--- src/rtl/mac_pkg.sv ---
// Shared types and defaults for the multiply-accumulate sequencer.
// Latency: none (declarations only).
// Backpressure: not applicable.
package mac_pkg;

  localparam int MAC_OPW_DEF  = 2;
  localparam int MAC_OUTW_DEF = 5;

  typedef enum logic [1:0] {
    ST_IDLE,
    ST_MUL1,
    ST_MUL2,
    ST_DONE
  } mac_state_t;

endpackage

--- src/rtl/mul_unit.sv ---
// Combinational OPW x OPW unsigned multiplier with a full-width product.
// Latency: zero cycles (pure combinational).
// Backpressure: none; the caller sequences operands.
module mul_unit #(
  parameter int OPW = 2
) (
  input  logic [OPW-1:0]   a,
  input  logic [OPW-1:0]   b,
  output logic [2*OPW-1:0] p
);

  // Zero-extend both operands so the product is computed at full width.
  assign p = {{OPW{1'b0}}, a} * {{OPW{1'b0}}, b};

endmodule

--- src/rtl/mac_sequencer.sv ---
// Computes a*b + c*d through one shared multiplier over two cycles; optional
// running sum across transactions (macro MAC_SEQUENCER_ACCUM_EN) adds a saturating accumulator and clr.
// Latency: out_valid rises on the third edge counting the accepting edge; one result per 3 cycles.
// Backpressure: result held in DONE until out_ready; in_ready low while multiplying or stalled.
module mac_sequencer
  import mac_pkg::*;
#(
  parameter int OPW  = MAC_OPW_DEF,
  // Must be at least 2*OPW+1 so a single transaction never overflows.
  parameter int OUTW = MAC_OUTW_DEF
) (
  input  logic            clk,
  input  logic            rst_n,
`ifdef MAC_SEQUENCER_ACCUM_EN
  input  logic            clr,
`endif
  input  logic            in_valid,
  output logic            in_ready,
  input  logic [OPW-1:0]  a,
  input  logic [OPW-1:0]  b,
  input  logic [OPW-1:0]  c,
  input  logic [OPW-1:0]  d,
  output logic [OUTW-1:0] out,
  output logic            out_valid,
  input  logic            out_ready,
  output logic            busy
);

  mac_state_t        state;
  logic [OPW-1:0]    ra, rb, rc, rd;
  logic [OUTW-1:0]   acc;
  logic [OPW-1:0]    mul_a, mul_b;
  logic [2*OPW-1:0]  prod;
  logic [OUTW-1:0]   add_base;
  logic [OUTW:0]     sum;
  logic [OUTW-1:0]   next_acc;
  logic              accept;

  assign in_ready = (state == ST_IDLE) | ((state == ST_DONE) & out_ready);
  assign accept   = in_valid & in_ready;
  assign busy     = (state != ST_IDLE);

  mul_unit #(.OPW(OPW)) u_mul (
    .a (mul_a),
    .b (mul_b),
    .p (prod)
  );

  // Steer captured operands into the shared multiplier and pick the addend base.
  always_comb begin
    mul_a    = rc;
    mul_b    = rd;
    add_base = acc;
    if (state == ST_MUL1) begin
      mul_a = ra;
      mul_b = rb;
`ifdef MAC_SEQUENCER_ACCUM_EN
      add_base = acc;
`else
      add_base = '0;
`endif
    end
  end

  // One spare bit detects overflow; clamp to all-ones when it is set.
  assign sum      = {1'b0, add_base} + {{(OUTW+1-2*OPW){1'b0}}, prod};
  assign next_acc = sum[OUTW] ? {OUTW{1'b1}} : sum[OUTW-1:0];

  // Sequencer: capture operands, two multiply phases, then hold the result.
  always_ff @(posedge clk or negedge rst_n) begin
    if (!rst_n) begin
      state     <= ST_IDLE;
      acc       <= '0;
      ra        <= '0;
      rb        <= '0;
      rc        <= '0;
      rd        <= '0;
      out       <= '0;
      out_valid <= 1'b0;
    end else begin
      if (accept) begin
        ra <= a;
        rb <= b;
        rc <= c;
        rd <= d;
      end
      case (state)
        ST_IDLE: begin
          if (accept) state <= ST_MUL1;
        end
        ST_MUL1: begin
          acc   <= next_acc;
          state <= ST_MUL2;
        end
        ST_MUL2: begin
          acc       <= next_acc;
          out       <= next_acc;
          out_valid <= 1'b1;
          state     <= ST_DONE;
        end
        ST_DONE: begin
          if (out_ready) begin
            out_valid <= 1'b0;
            state     <= accept ? ST_MUL1 : ST_IDLE;
          end
        end
        default: state <= ST_IDLE;
      endcase
`ifdef MAC_SEQUENCER_ACCUM_EN
      // Clear wins over a simultaneous accept; the new set then sums from zero.
      if (clr && ((state == ST_IDLE) || (state == ST_DONE))) acc <= '0;
`endif
    end
  end

endmodule

--- config.mk ---
export PLATFORM = ihp-sg13g2
export DESIGN_NAME = mac_sequencer
export DESIGN_NICKNAME = d
export VERILOG_FILES = /design/src/rtl/mac_pkg.sv /design/src/rtl/mul_unit.sv /design/src/rtl/mac_sequencer.sv
export SDC_FILE = /design/constraint.sdc
export NUM_CORES = 1
export LEC_CHECK = 0
export ABC_CLOCK_PERIOD_IN_PS = 2500
export BUFFER_PORTS_ARGS = -buffer_cell sg13g2_buf_2
export CORE_UTILIZATION = 45
export CTS_BUF_LIST = sg13g2_buf_8
export CTS_CLUSTER_SIZE = 7
export DETAILED_ROUTE_END_ITERATION = 10
export GPL_TIMING_DRIVEN = 0
export PLACE_DENSITY = 0.63
export SLEW_MARGIN = 25
export SYNTH_ARGS = -nofsm -noshare
export SYNTH_HDL_FRONTEND = slang
export SYNTH_HIERARCHICAL = 1
export SYNTH_SLANG_ARGS = --single-unit
--- constraint.sdc ---
create_clock -name clk -period 2.5 [get_ports clk]
set_input_delay 0.125 -clock clk [delete_from_list [all_inputs] [get_ports clk]]
set_output_delay 0.125 -clock clk [all_outputs]
set_load 0.03 [all_outputs]
==> parameters.txt, run 1 <==
Parameter                              Value

Timing
  Max Clock Skew ... 0.00142 ns
  Number of max-slew violations in the final report ... 0
  Share of the cycle needed by the critical path after routing ... 0.901
  Relative slew margins ... 0.890
  Max frequency ... 444 MHz
  Hold Vio Cnt, Final ... 0
  RSZ-0062 raised after global routing ... false
  Post-route minimum period ... between 2 and 2.5 ns
  Transition time at the pin with the least slew margin ... 0.277 ns
  Hold slack final ... about 0.18 ns
  Max-fanout violation count ... 0
  Setup_tns ... 0 ns
  Count of final setup violators ... 0

Logic synthesis
  Synthesized area per cell ... 16.0 sq um
  Number of nets in the synthesized netlist ... 154
  Largest area contributor in the synthesized netlist ... sg13g2_dfrbpq_1
  Count of distinct cell types in the synthesized netlist ... 27
  Mapped Area ... 0.00227 sq mm
  Top-area cell type share of the netlist area ... 0.454
  Most area-consuming cells after synthesis ... sg13g2_dfrbpq_1, sg13g2_mux2_1, sg13g2_o21ai_1, sg13g2_nand2_1, sg13g2_a21oi_1
  Instance count of the mapped netlist ... roughly 140
  Portion of the post-synthesis area used by sequential elements ... 0.454
  Synthesis Warnings ... 4
  Post-synthesis sequential element count ... 21

Detailed routing
  Initial drt markers ... 35
  Metal2 Wirelength ... 2.45 mm
  Final antenna-violating net count ... 0
  Vias ... between 1k and 1.5k
  Count of TritonRoute iterations in the first routing pass ... 4
  Via-to-Cell Ratio ... 6.12
  Top layer used by detailed routing ... Metal4
  Metal4 wire length ... 73 microns
  Routed len/inst ... 24.4 microns
  Post-route DRC ... 0
  Routed WL ... between 4 and 5 mm
  Routed length on Metal3 ... 1.81 mm

Worst setup path
  Register-to-Register Path Depth ... 13
  Startpoint of the most critical register-to-register path ... state[1]
  Critical Path Fanout Max ... 8
  Type of the worst setup path ... flip-flop to flip-flop
  Data arrival time at the worst-slack endpoint ... between 2 and 2.5 ns
  Reg-to-reg critical path endpoint ... acc[1]
  Data required time of the worst path ... 2.49 ns
  Setup slack of the worst register-to-register path ... 0.25 ns
  Crit path capture type ... flip-flop
  Kind of start point of the critical path ... flip-flop

Clock tree
  Number of hold buffers added after CTS ... 0
  Number of buffers added by the clock tree synthesis step ... 5
  Number of buffers between clock root and the deepest sink ... 2
  CTS Root Buffer Type ... sg13g2_buf_8
  Insertion delay to the later sink of the worst-skew pair ... 0.14 ns
  Clock edge transition at the registers on the reported setup and hold paths ... 0.03 ns
  TritonCTS clock tree ... done
  Clock Sink Count ... 21
  Count of H-tree levels built during CTS ... 2

Cells and area
  Signed area change from the synthesized netlist to the final layout ... 16.4%
  Final design area excluding fillers ... 0.00264 sq mm
  Fraction of final layout cells with drive strength greater than 1 ... 0.175
  Commonest non-fill, non-tap cells in the layout ... sg13g2_dfrbpq_1, sg13g2_buf_2, sg13g2_nand2_1, sg13g2_o21ai_1, sg13g2_mux2_1
  Nets ... 188
  Number of fillers in the final layout ... 286
  Antenna diodes ... 0
  Most frequent standard cell in the layout excluding fill and tap cells ... sg13g2_dfrbpq_1
  Fraction of the core area covered by cells at the end of the flow ... 0.550

Floorplanning
  Well-tap cell count ... 0
  Floorplan Core Area ... 0.00480 sq mm
  Die Width ... ~110 microns
  Area enclosed by the die boundary ... between 0.01 and 0.015 sq mm
  Initial cell density of the core ... 0.472
  I/O pin total ... 20
  Die H ... 106 microns
  Row cnt ... 18

Global route
  Number of antenna violations at the first check in global routing ... 0
  Vias in the first global route ... around 1.1k
  Global route overflow ... 0
  Wire length of the first global-routing pass ... 7.06 mm
  Largest net degree at the start of global routing ... 9
  Total routing resource utilization after global routing ... 0.0585

Placement
  Number of I/O port buffers ... 19
  Post-DP HPWL ... 3.33 mm
  Area after detailed placement ... 0.00250 sq mm
  Routability cong. ... 0.475

Power and ir drop
  P per Cell Area ... 628 mW/mm^2
  IR drop worst, VDD ... between 0.007 and 0.008 V
  Leakage power summed over all cells ... between 100 and 150 nW

Worst hold path
  Startpoint of the lowest-slack hold path ... a[0]
  Worst hold-check path type ... primary input to flip-flop
  Hold-critical path depth ... 2
  Capture endpoint of the worst hold path ... ra[0]

Run
  Maxcap violations ... 0

Outcome
  Outcome ... finished, final reports clean
## Yosys cell counts
cell type	count
sg13g2_and2_2	1
sg13g2_a22oi_1	4
sg13g2_buf_4	1
sg13g2_nand2_1	17
sg13g2_nor2b_1	2
sg13g2_a21o_1	4
sg13g2_nand2b_1	2
sg13g2_buf_1	2
sg13g2_mux2_1	13
sg13g2_a21oi_2	1
sg13g2_nor2_1	11
sg13g2_dfrbpq_1	21
sg13g2_xor2_1	2
sg13g2_nand3b_1	1
sg13g2_and2_1	4
sg13g2_and4_1	1
sg13g2_a21oi_1	10
sg13g2_nand2_2	1
sg13g2_a221oi_1	3
sg13g2_and3_1	3
sg13g2_inv_1	8
sg13g2_o21ai_1	16
sg13g2_xnor2_1	4
sg13g2_nor3_1	1
sg13g2_buf_2	1
sg13g2_or2_1	3
sg13g2_nand3_1	5
## metrics by stage
stage | total power [mW] | cells | worst slack, ns
final | 1.66 | 177 | 0.247
after global routing | 1.77 | 177 | 0.0591
after CTS | 1.66 | 177 | 0.0679
after detailed placement | 1.41 | 169 | 0.0920
after global placement | 1.37 | 161 | 0.270
after floorplan | 1.23 | 142 | 0.663
## timing repair
action | in CTS | in global routing
setup buffers | 0 | 0
gates resized for setup | 0 | 2
endpoints found under the hold margin | 0 | 0
setup endpoints to repair | 0 | 4
## cell families after synthesis
family | after synthesis | synth area share
AO/OA/AOI/OAI | 38 | 0.171
XOR/XNOR | 6 | 0.0384
buffers and inverters | 12 | 0.0360
flip-flops | 21 | 0.454
multiplexers | 13 | 0.104
AND/OR/NAND/NOR | 52 | 0.196
## area by class of cell
cell class	instances	area, sq um	area share
clock inverters	3	16.3	0.00619
clock buffers	5	118	0.0447
flip-flops and latches	21	1030	0.390
plain buffers	4	38.1	0.0144
inverters	8	43.5	0.0165
multi-input cells	109	1160	0.441
repair buffers	27	230	0.0873
## critical path: stages, from the launching register on
cell	delay (ns)
sg13g2_dfrbpq_1	0.21
sg13g2_inv_1	0.06
sg13g2_buf_1	0.19
sg13g2_nand2_2	0.18
sg13g2_mux2_1	0.17
sg13g2_and2_2	0.10
sg13g2_buf_1	0.14
sg13g2_nor2_2	0.17
sg13g2_nand2_1	0.11
sg13g2_a221oi_1	0.16
sg13g2_buf_2	0.15
sg13g2_o21ai_1	0.18
sg13g2_a21o_1	0.15
sg13g2_a221oi_1	0.14
## worst max-delay path by stage
stage | depth (start not counted) | to | from
6_report | 13 | acc[1] | state[1]
5_1_grt | 13 | acc[1] | state[1]
4_1_cts | 13 | acc[1] | state[1]
3_5_place_dp | 13 | acc[1] | state[1]
3_3_place_gp | 11 | acc[1] | state[1]
2_1_floorplan | 11 | acc[1] | state[1]
## power by group
group / total (mW) / switching (mW) / internal (mW)
combinational: 0.692 / 0.385 / 0.308
sequential: 0.720 / 0.0645 / 0.656
clock: 0.243 / 0.0916 / 0.151
## layer usage
metal,global-route usage,vias up
Metal1,-,580
Metal2,0.156,489
Metal3,0.0867,15
Metal4,0,0
Metal5,0,-
## sequential cells by signal, summed over array words and instances (netlist names)
signal	flops
rc	2
rd	2
state	2
acc	5
rb	2
ra	2
out_valid	1
out	5
Power figures use the tool's default switching activity.
==> inputs of run 2 (changes only) <==
--- a/config.mk
+++ b/config.mk
@@ -13,6 +13,7 @@
 export DETAILED_ROUTE_END_ITERATION = 10
 export GPL_TIMING_DRIVEN = 0
 export PLACE_DENSITY = 0.63
+export RECOVER_POWER = 25
 export SLEW_MARGIN = 25
 export SYNTH_ARGS = -nofsm -noshare
 export SYNTH_HDL_FRONTEND = slang
==> run 2 against run 1 <==
Register-to-register slack about the same. Largest cell class unchanged. Critical endpoint unchanged. Sequential share of layout area grew 0.13 points. Flip-flop and latch count unchanged. Worst hold slack barely moved. Utilization shrank 0.19 points. Via count is 1.7% lower.
==> parameters.txt, run 2 (synthesized netlist as in run 1, its figures left out) <==
Parameter                              Value

Run
  Maxcap violations ... 0 (unchanged)

Timing
  Post-route minimum period ... 2.25 ns (-0.00802 ns)
  Transition time at the pin with the least slew margin ... 0.273 ns (-0.00438 ns)
  Max-fanout violation count ... 0 (unchanged)
  Hold Vio Cnt, Final ... 0 (unchanged)
  Number of max-slew violations in the final report ... 0 (unchanged)
  Max frequency ... 445 MHz (+0.36%)
  Share of the cycle needed by the critical path after routing ... 0.898 (-0.00321)
  Count of final setup violators ... 0 (unchanged)
  Setup_tns ... 0 ns (unchanged)
  Relative slew margins ... 0.891 (+0.00175)
  Max Clock Skew ... 0.00159 ns (+0.000164 ns)
  RSZ-0062 raised after global routing ... false

Global route
  Wire length of the first global-routing pass ... 7.06 mm (unchanged)
  Number of antenna violations at the first check in global routing ... 0 (unchanged)
  Global route overflow ... 0 (unchanged)
  Total routing resource utilization after global routing ... 0.0585 (unchanged)
  Vias in the first global route ... 1117 (unchanged)
  Largest net degree at the start of global routing ... 9 (unchanged)

Worst hold path
  Worst hold-check path type ... primary input to flip-flop

Cells and area
  Register Area ... 0.00103 sq mm (unchanged)
  Nets ... 188 (unchanged)
  Fraction of final layout cells with drive strength greater than 1 ... 0.147 (-0.0282)
  Signed area change from the synthesized netlist to the final layout ... 16.0%
  Number of fillers in the final layout ... 286 (unchanged)
  Most frequent standard cell in the layout excluding fill and tap cells ... sg13g2_dfrbpq_1
  Area used by multi-input combinational logic ... 0.00116 sq mm (unchanged)
  Antenna diodes ... 0 (unchanged)
  Commonest non-fill, non-tap cells in the layout ... sg13g2_dfrbpq_1, sg13g2_nand2_1, sg13g2_o21ai_1, sg13g2_buf_1, sg13g2_buf_2
  Registers with the highest flip-flop counts ... acc: 5 flops, out: 5 flops

Clock tree
  TritonCTS clock tree ... done
  Insertion delay to the later sink of the worst-skew pair ... 0.14 ns (about the same)
  Clock Sink Count ... 21 (unchanged)
  Number of buffers added by the clock tree synthesis step ... 5 (unchanged)
  CTS Root Buffer Type ... sg13g2_buf_8
  Clock edge transition at the registers on the reported setup and hold paths ... 0.03 ns (about the same)
  Count of H-tree levels built during CTS ... 2 (unchanged)
  Number of buffers between clock root and the deepest sink ... 2 (unchanged)

Floorplanning
  Area enclosed by the die boundary ... 0.0112 sq mm (unchanged)
  Die Width ... 106 microns (unchanged)
  Well-tap cell count ... 0 (unchanged)
  I/O pin total ... 20 (unchanged)
  Die H ... 106 microns (unchanged)
  Row cnt ... 18 (unchanged)
  Initial cell density of the core ... 0.472 (unchanged)
  Floorplan Core Area ... 0.00480 sq mm (unchanged)

Detailed routing
  Via-to-Cell Ratio ... 6.02 (-1.7%)
  Post-route DRC ... 0 (unchanged)
  Count of TritonRoute iterations in the first routing pass ... 4 (unchanged)
  Final antenna-violating net count ... 0 (unchanged)
  Routed len/inst ... 24.5 microns (about the same)
  Routed WL ... 4.33 mm (about the same)
  Vias ... 1066 (-1.7%)
  Initial drt markers ... 37 (+5.7%)

Worst setup path
  Startpoint of the most critical register-to-register path ... state[1]
  Start point of the critical path ... state[1]
  Kind of start point of the critical path ... flip-flop
  Register-to-Register Path Depth ... 13 (unchanged)
  Type of the worst setup path ... flip-flop to flip-flop
  Crit path capture type ... flip-flop
  Setup slack of the worst register-to-register path ... 0.25 ns (about the same)
  Reg-to-reg critical path endpoint ... acc[1]
  Data required time of the worst path ... 2.49 ns (about the same)
  Critical Path Fanout Max ... 8 (unchanged)
  Endpoint of the most critical setup path ... acc[1]
  Data arrival time at the worst-slack endpoint ... 2.24 ns (about the same)

Placement
  Routability cong. ... 0.475 (unchanged)
  Post-DP HPWL ... 3.33 mm (unchanged)
  Number of I/O port buffers ... 19 (unchanged)

Outcome
  Outcome ... finished, final reports clean

Power and ir drop
  Leakage power summed over all cells ... 147 nW (about the same)
  Post-route total power ... 1.65 mW (-0.41%)
  P per Cell Area ... 627 mW/mm^2 (about the same)
  IR drop worst, VDD ... 0.00707 V (-0.18%)
-- run 2: cell types whose count changed in the layout (fill, tap and decap cells not counted) --
| cell | delta |
|---|---|
| sg13g2_buf_1 | +5 |
| sg13g2_buf_2 | -5 |
-- run 2: power by group --
| part | internal [mW] | switching (mW) | total (mW) |
|---|---|---|---|
| Clock | 0.151 | 0.0912 | 0.242 |
| Combinational | 0.302 | 0.384 | 0.686 |
| Sequential | 0.656 | 0.0642 | 0.720 |
| Total | 1.11 | 0.540 | 1.65 |
-- run 2: timing repair --
item / CTS / global route
setup endpoints to repair: 0 / 4
setup buffers: 0 / 0
hold buffers: 0 / 0
gates resized for setup: 0 / 2
-- run 2: layout make-up --
cell class                      instances  area share
Buffer                                  4      0.0145
Clock buffer                            5      0.0449
Clock inverter                          3     0.00621
Inverter                                8      0.0166
Multi-Input combinational cell        109       0.442
Sequential cell                        21       0.391
Timing Repair Buffer                   27      0.0842
-- run 2: how the worst min path moves through the flow --
stage,to,slack (ns),start,cells past startpoint
3_5_place_dp,out[4],0.30,out[4],2
4_1_cts,ra[0],0.17,a[0],2
6_report,ra[0],0.18,a[0],2
3_3_place_gp,out_valid,0.29,out_valid,2
5_1_grt,ra[0],0.17,a[0],2
2_1_floorplan,acc[0],0.22,rst_n,0
-- run 2: worst max-delay path, cell delays in order, from the launching register on --
cell and delay (ns):
sg13g2_dfrbpq_1 0.21, sg13g2_inv_1 0.06, sg13g2_buf_1 0.19, sg13g2_nand2_2 0.18, sg13g2_mux2_1 0.17, sg13g2_and2_2 0.10, sg13g2_buf_1 0.14, sg13g2_nor2_2 0.17
sg13g2_nand2_1 0.11, sg13g2_a221oi_1 0.16, sg13g2_buf_2 0.15, sg13g2_o21ai_1 0.17, sg13g2_a21o_1 0.15, sg13g2_a221oi_1 0.14
-- run 2: per-layer routing --
metal | GRT usage | wire [microns]
Metal2 | 0.156 | 2480
Metal3 | 0.0867 | 1790
Metal4 | 0 | 66
Metal5 | 0 | 0
-- run 2: per-stage QoR --
step	instances	cell area [sq um]	setup slack (ns)	util	hold slack, ns
final	177	2630	0.255	0.548	0.176
after global routing	177	2630	0.0591	0.548	0.172
after CTS	177	2630	0.0679	0.548	0.169
after detailed placement	169	2500	0.0920	0.520	0.298
after global placement	161	2440	0.270	0.508	0.286
after floorplan	142	2270	0.663	-	0.222
==> inputs of run 3 (changes only) <==
--- a/config.mk
+++ b/config.mk
@@ -7,6 +7,7 @@
 export LEC_CHECK = 0
 export ABC_CLOCK_PERIOD_IN_PS = 2500
 export BUFFER_PORTS_ARGS = -buffer_cell sg13g2_buf_2
+export CORE_MARGIN = 24
 export CORE_UTILIZATION = 45
 export CTS_BUF_LIST = sg13g2_buf_8
 export CTS_CLUSTER_SIZE = 7
==> run 3 against run 2 <==
Highest routed layer unchanged. Critical path type unchanged. Worst hold slack got worse by 0.0012 ns. Non-clock buffer count unchanged. Clock power about the same. Utilization unchanged. Routed wire length increased by 2.9%. Clock skew about the same. Sequential share of layout area unchanged. Cell area unchanged.
==> parameters.txt, run 3 (synthesized netlist as in run 1, its figures left out) <==
Parameter                              Value

Placement
  Number of I/O port buffers ... 19 (unchanged)
  Post-DP HPWL ... 3.40 mm (+2.1%)
  Cell total after placement ... 169 (unchanged)
  Routability cong. ... 0.463 (-2.4%)
  Area after detailed placement ... 0.00250 sq mm (unchanged)

Cells and area
  Commonest non-fill, non-tap cells in the layout ... sg13g2_dfrbpq_1, sg13g2_nand2_1, sg13g2_o21ai_1, sg13g2_buf_1, sg13g2_buf_2
  Antenna diodes ... 0 (unchanged)
  Signed area change from the synthesized netlist to the final layout ... 16.0% (unchanged)
  Fraction of the core area covered by cells at the end of the flow ... 0.548 (unchanged)
  Nets ... 188 (unchanged)
  Final design area excluding fillers ... 0.00263 sq mm (unchanged)
  Registers with the highest flip-flop counts ... acc: 5 flops, out: 5 flops
  Non-filler instance count after layout ... 177 (unchanged)
  Fraction of final layout cells with drive strength greater than 1 ... 0.147 (unchanged)
  Number of fillers in the final layout ... 279 (-2.4%)
  Most frequent standard cell in the layout excluding fill and tap cells ... sg13g2_dfrbpq_1

Worst hold path
  Capture endpoint of the worst hold path ... rc[0]
  Startpoint of the lowest-slack hold path ... c[0]
  Hold-critical path depth ... 2 (unchanged)
  Worst hold-check path type ... primary input to flip-flop

Power and ir drop
  Total net switching power ... 0.544 mW (+0.68%)
  Leakage power summed over all cells ... 148 nW (+0.54%)
  Reg power frac ... 0.435 (-0.002)
  Sw Share ... 0.329 (+0.00150)
  P per Cell Area ... 629 mW/mm^2 (+0.22%)
  IR drop worst, VDD ... 0.00839 V (+19%)
  Cell internal pwr ... 1.11 mW (about the same)
  Part of the total power dissipated in combinational logic ... 0.417 (about the same)
  Clk network pwr share ... 0.148 (about the same)

Detailed routing
  Initial drt markers ... 123 (+230%)
  Via-to-Cell Ratio ... 6.18 (+2.6%)
  Routed WL ... 4.46 mm (+2.9%)
  Routed len/inst ... 25.2 microns (+2.9%)
  Final antenna-violating net count ... 0 (unchanged)
  Post-route DRC ... 0 (unchanged)
  Vias ... 1094 (+2.6%)
  Count of TritonRoute iterations in the first routing pass ... 4 (unchanged)

Floorplanning
  I/O pin total ... 20 (unchanged)
  Initial cell density of the core ... 0.472 (unchanged)
  Floorplan Core Area ... 0.00480 sq mm (unchanged)
  Row cnt ... 18 (unchanged)
  Die Width ... 119 microns (+12%)
  Die H ... 119 microns (+12%)
  Well-tap cell count ... 0 (unchanged)
  Area enclosed by the die boundary ... 0.0142 sq mm (+26%)

Outcome
  Outcome ... finished, final reports clean

Clock tree
  Clock Sink Count ... 21 (unchanged)
  CTS Root Buffer Type ... sg13g2_buf_8
  Insertion delay to the later sink of the worst-skew pair ... 0.14 ns (about the same)
  TritonCTS clock tree ... done
  Number of buffers between clock root and the deepest sink ... 2 (unchanged)
  Number of buffers added by the clock tree synthesis step ... 5 (unchanged)
  Count of H-tree levels built during CTS ... 2 (unchanged)
  Clock edge transition at the registers on the reported setup and hold paths ... 0.03 ns (about the same)
  Number of setup buffers added after CTS ... 0 (unchanged)

Run
  Maxcap violations ... 0 (unchanged)

Timing
  Hold slack final ... 0.175 ns (-0.00121 ns)
  Setup_tns ... 0 ns (unchanged)
  Transition time at the pin with the least slew margin ... 0.261 ns (-0.0118 ns)
  Hold Vio Cnt, Final ... 0 (unchanged)
  Relative slew margins ... 0.896 (+0.00470)
  Max-fanout violation count ... 0 (unchanged)
  Number of max-slew violations in the final report ... 0 (unchanged)
  Count of final setup violators ... 0 (unchanged)
  Share of the cycle needed by the critical path after routing ... 0.901 (+0.00268)
  Max Clock Skew ... 0.00148 ns (-0.000105 ns)
  Max frequency ... 444 MHz (-0.30%)
  Post-route minimum period ... 2.25 ns (+0.00670 ns)
  RSZ-0062 raised after global routing ... false

Worst setup path
  Ordered cell list for the critical path ... inv_1 > buf_1 > nand2_2 > mux2_1 > and2_2 > buf_1 > nor2_2 > nand2_1 > a221oi_1 > buf_2 > o21ai_1 > a21o_1 > a221oi_1
  Startpoint of the most critical register-to-register path ... state[1]
  Critical Path Fanout Max ... 8 (unchanged)
  Critical path's top delay family ... compound AO/OA/AOI/OAI gates
  Peak per-stage delay on the critical path ... 0.21 ns (about the same)
  Cell with the biggest individual delay on the critical path ... sg13g2_dfrbpq_1
  Crit path capture type ... flip-flop
  CP Buf/Inv Count ... 4 (unchanged)
  Type of the worst setup path ... flip-flop to flip-flop
  Setup slack of the worst register-to-register path ... 0.25 ns (about the same)
  Reg-to-reg critical path endpoint ... acc[1]
  Data required time of the worst path ... 2.49 ns (about the same)
  Kind of start point of the critical path ... flip-flop
  Register-to-Register Path Depth ... 13 (unchanged)
  Data arrival time at the worst-slack endpoint ... 2.24 ns (about the same)

Global route
  Global route overflow ... 0 (unchanged)
  Vias in the first global route ... 1115 (-0.18%)
  Number of antenna violations at the first check in global routing ... 0 (unchanged)
  Total routing resource utilization after global routing ... 0.0461 (-0.0124)
  Wire length of the first global-routing pass ... 7.03 mm (-0.51%)
  Largest net degree at the start of global routing ... 9 (unchanged)
[run 3: cell counts in the layout (fill, tap and decap cells not counted)]
Identical to the previous run, type by type.
[run 3: through the flow]
step | total power, mW | setup WS, ns
after floorplan | 1.23 | 0.663
after global placement | 1.37 | 0.271
after detailed placement | 1.41 | 0.0788
after CTS | 1.66 | 0.0489
after global routing | 1.76 | 0.0730
final | 1.65 | 0.248
[run 3: worst reg2reg max path: stages (launching register included)]
cell and delay (ns):
sg13g2_dfrbpq_1 0.21, sg13g2_inv_1 0.06, sg13g2_buf_1 0.19, sg13g2_nand2_2 0.18, sg13g2_mux2_1 0.17, sg13g2_and2_2 0.10, sg13g2_buf_1 0.14, sg13g2_nor2_2 0.17
sg13g2_nand2_1 0.11, sg13g2_a221oi_1 0.15, sg13g2_buf_2 0.15, sg13g2_o21ai_1 0.17, sg13g2_a21o_1 0.15, sg13g2_a221oi_1 0.15
[run 3: layout make-up]
class,count,area (sq um),share of cell area
clock inverter,3,16.3,0.00621
buffer,4,38.1,0.0145
inverter,8,43.5,0.0166
timing repair buffer,27,221,0.0842
multi-input combinational,109,1160,0.442
sequential,21,1030,0.391
clock buffer,5,118,0.0449
[run 3: what timing repair did]
action	CTS	global route
setup endpoints to repair	0	4
hold buffers	0	0
gates resized for setup	0	2
[run 3: metal layers]
layer	vias to the layer above	share of wire	global-route usage	wire length, microns
Metal1	581	-	-	-
Metal2	482	0.56	0.125	2480
Metal3	31	0.41	0.0666	1850
Metal4	0	0.028	0	124
Metal5	-	0	0	0
[run 3: power by group through the flow]
stage	combinational [mW]	sequential, mW	clock [mW]
3_5_place_dp	0.689	0.723	0
2_1_floorplan	0.483	0.742	0
4_1_cts	0.693	0.720	0.248
5_1_grt	0.765	0.731	0.264
3_3_place_gp	0.656	0.717	0
6_report	0.690	0.719	0.244
[run 3: worst max path at each step]
stage	from	end	slack [ns]	depth (start not counted)
final	state[1]	acc[1]	0.25	13
after detailed placement	state[1]	acc[1]	0.08	13
after global placement	state[1]	acc[1]	0.27	11
after CTS	state[1]	acc[1]	0.05	13
after global routing	state[1]	acc[1]	0.07	13
after floorplan	state[1]	acc[1]	0.66	11
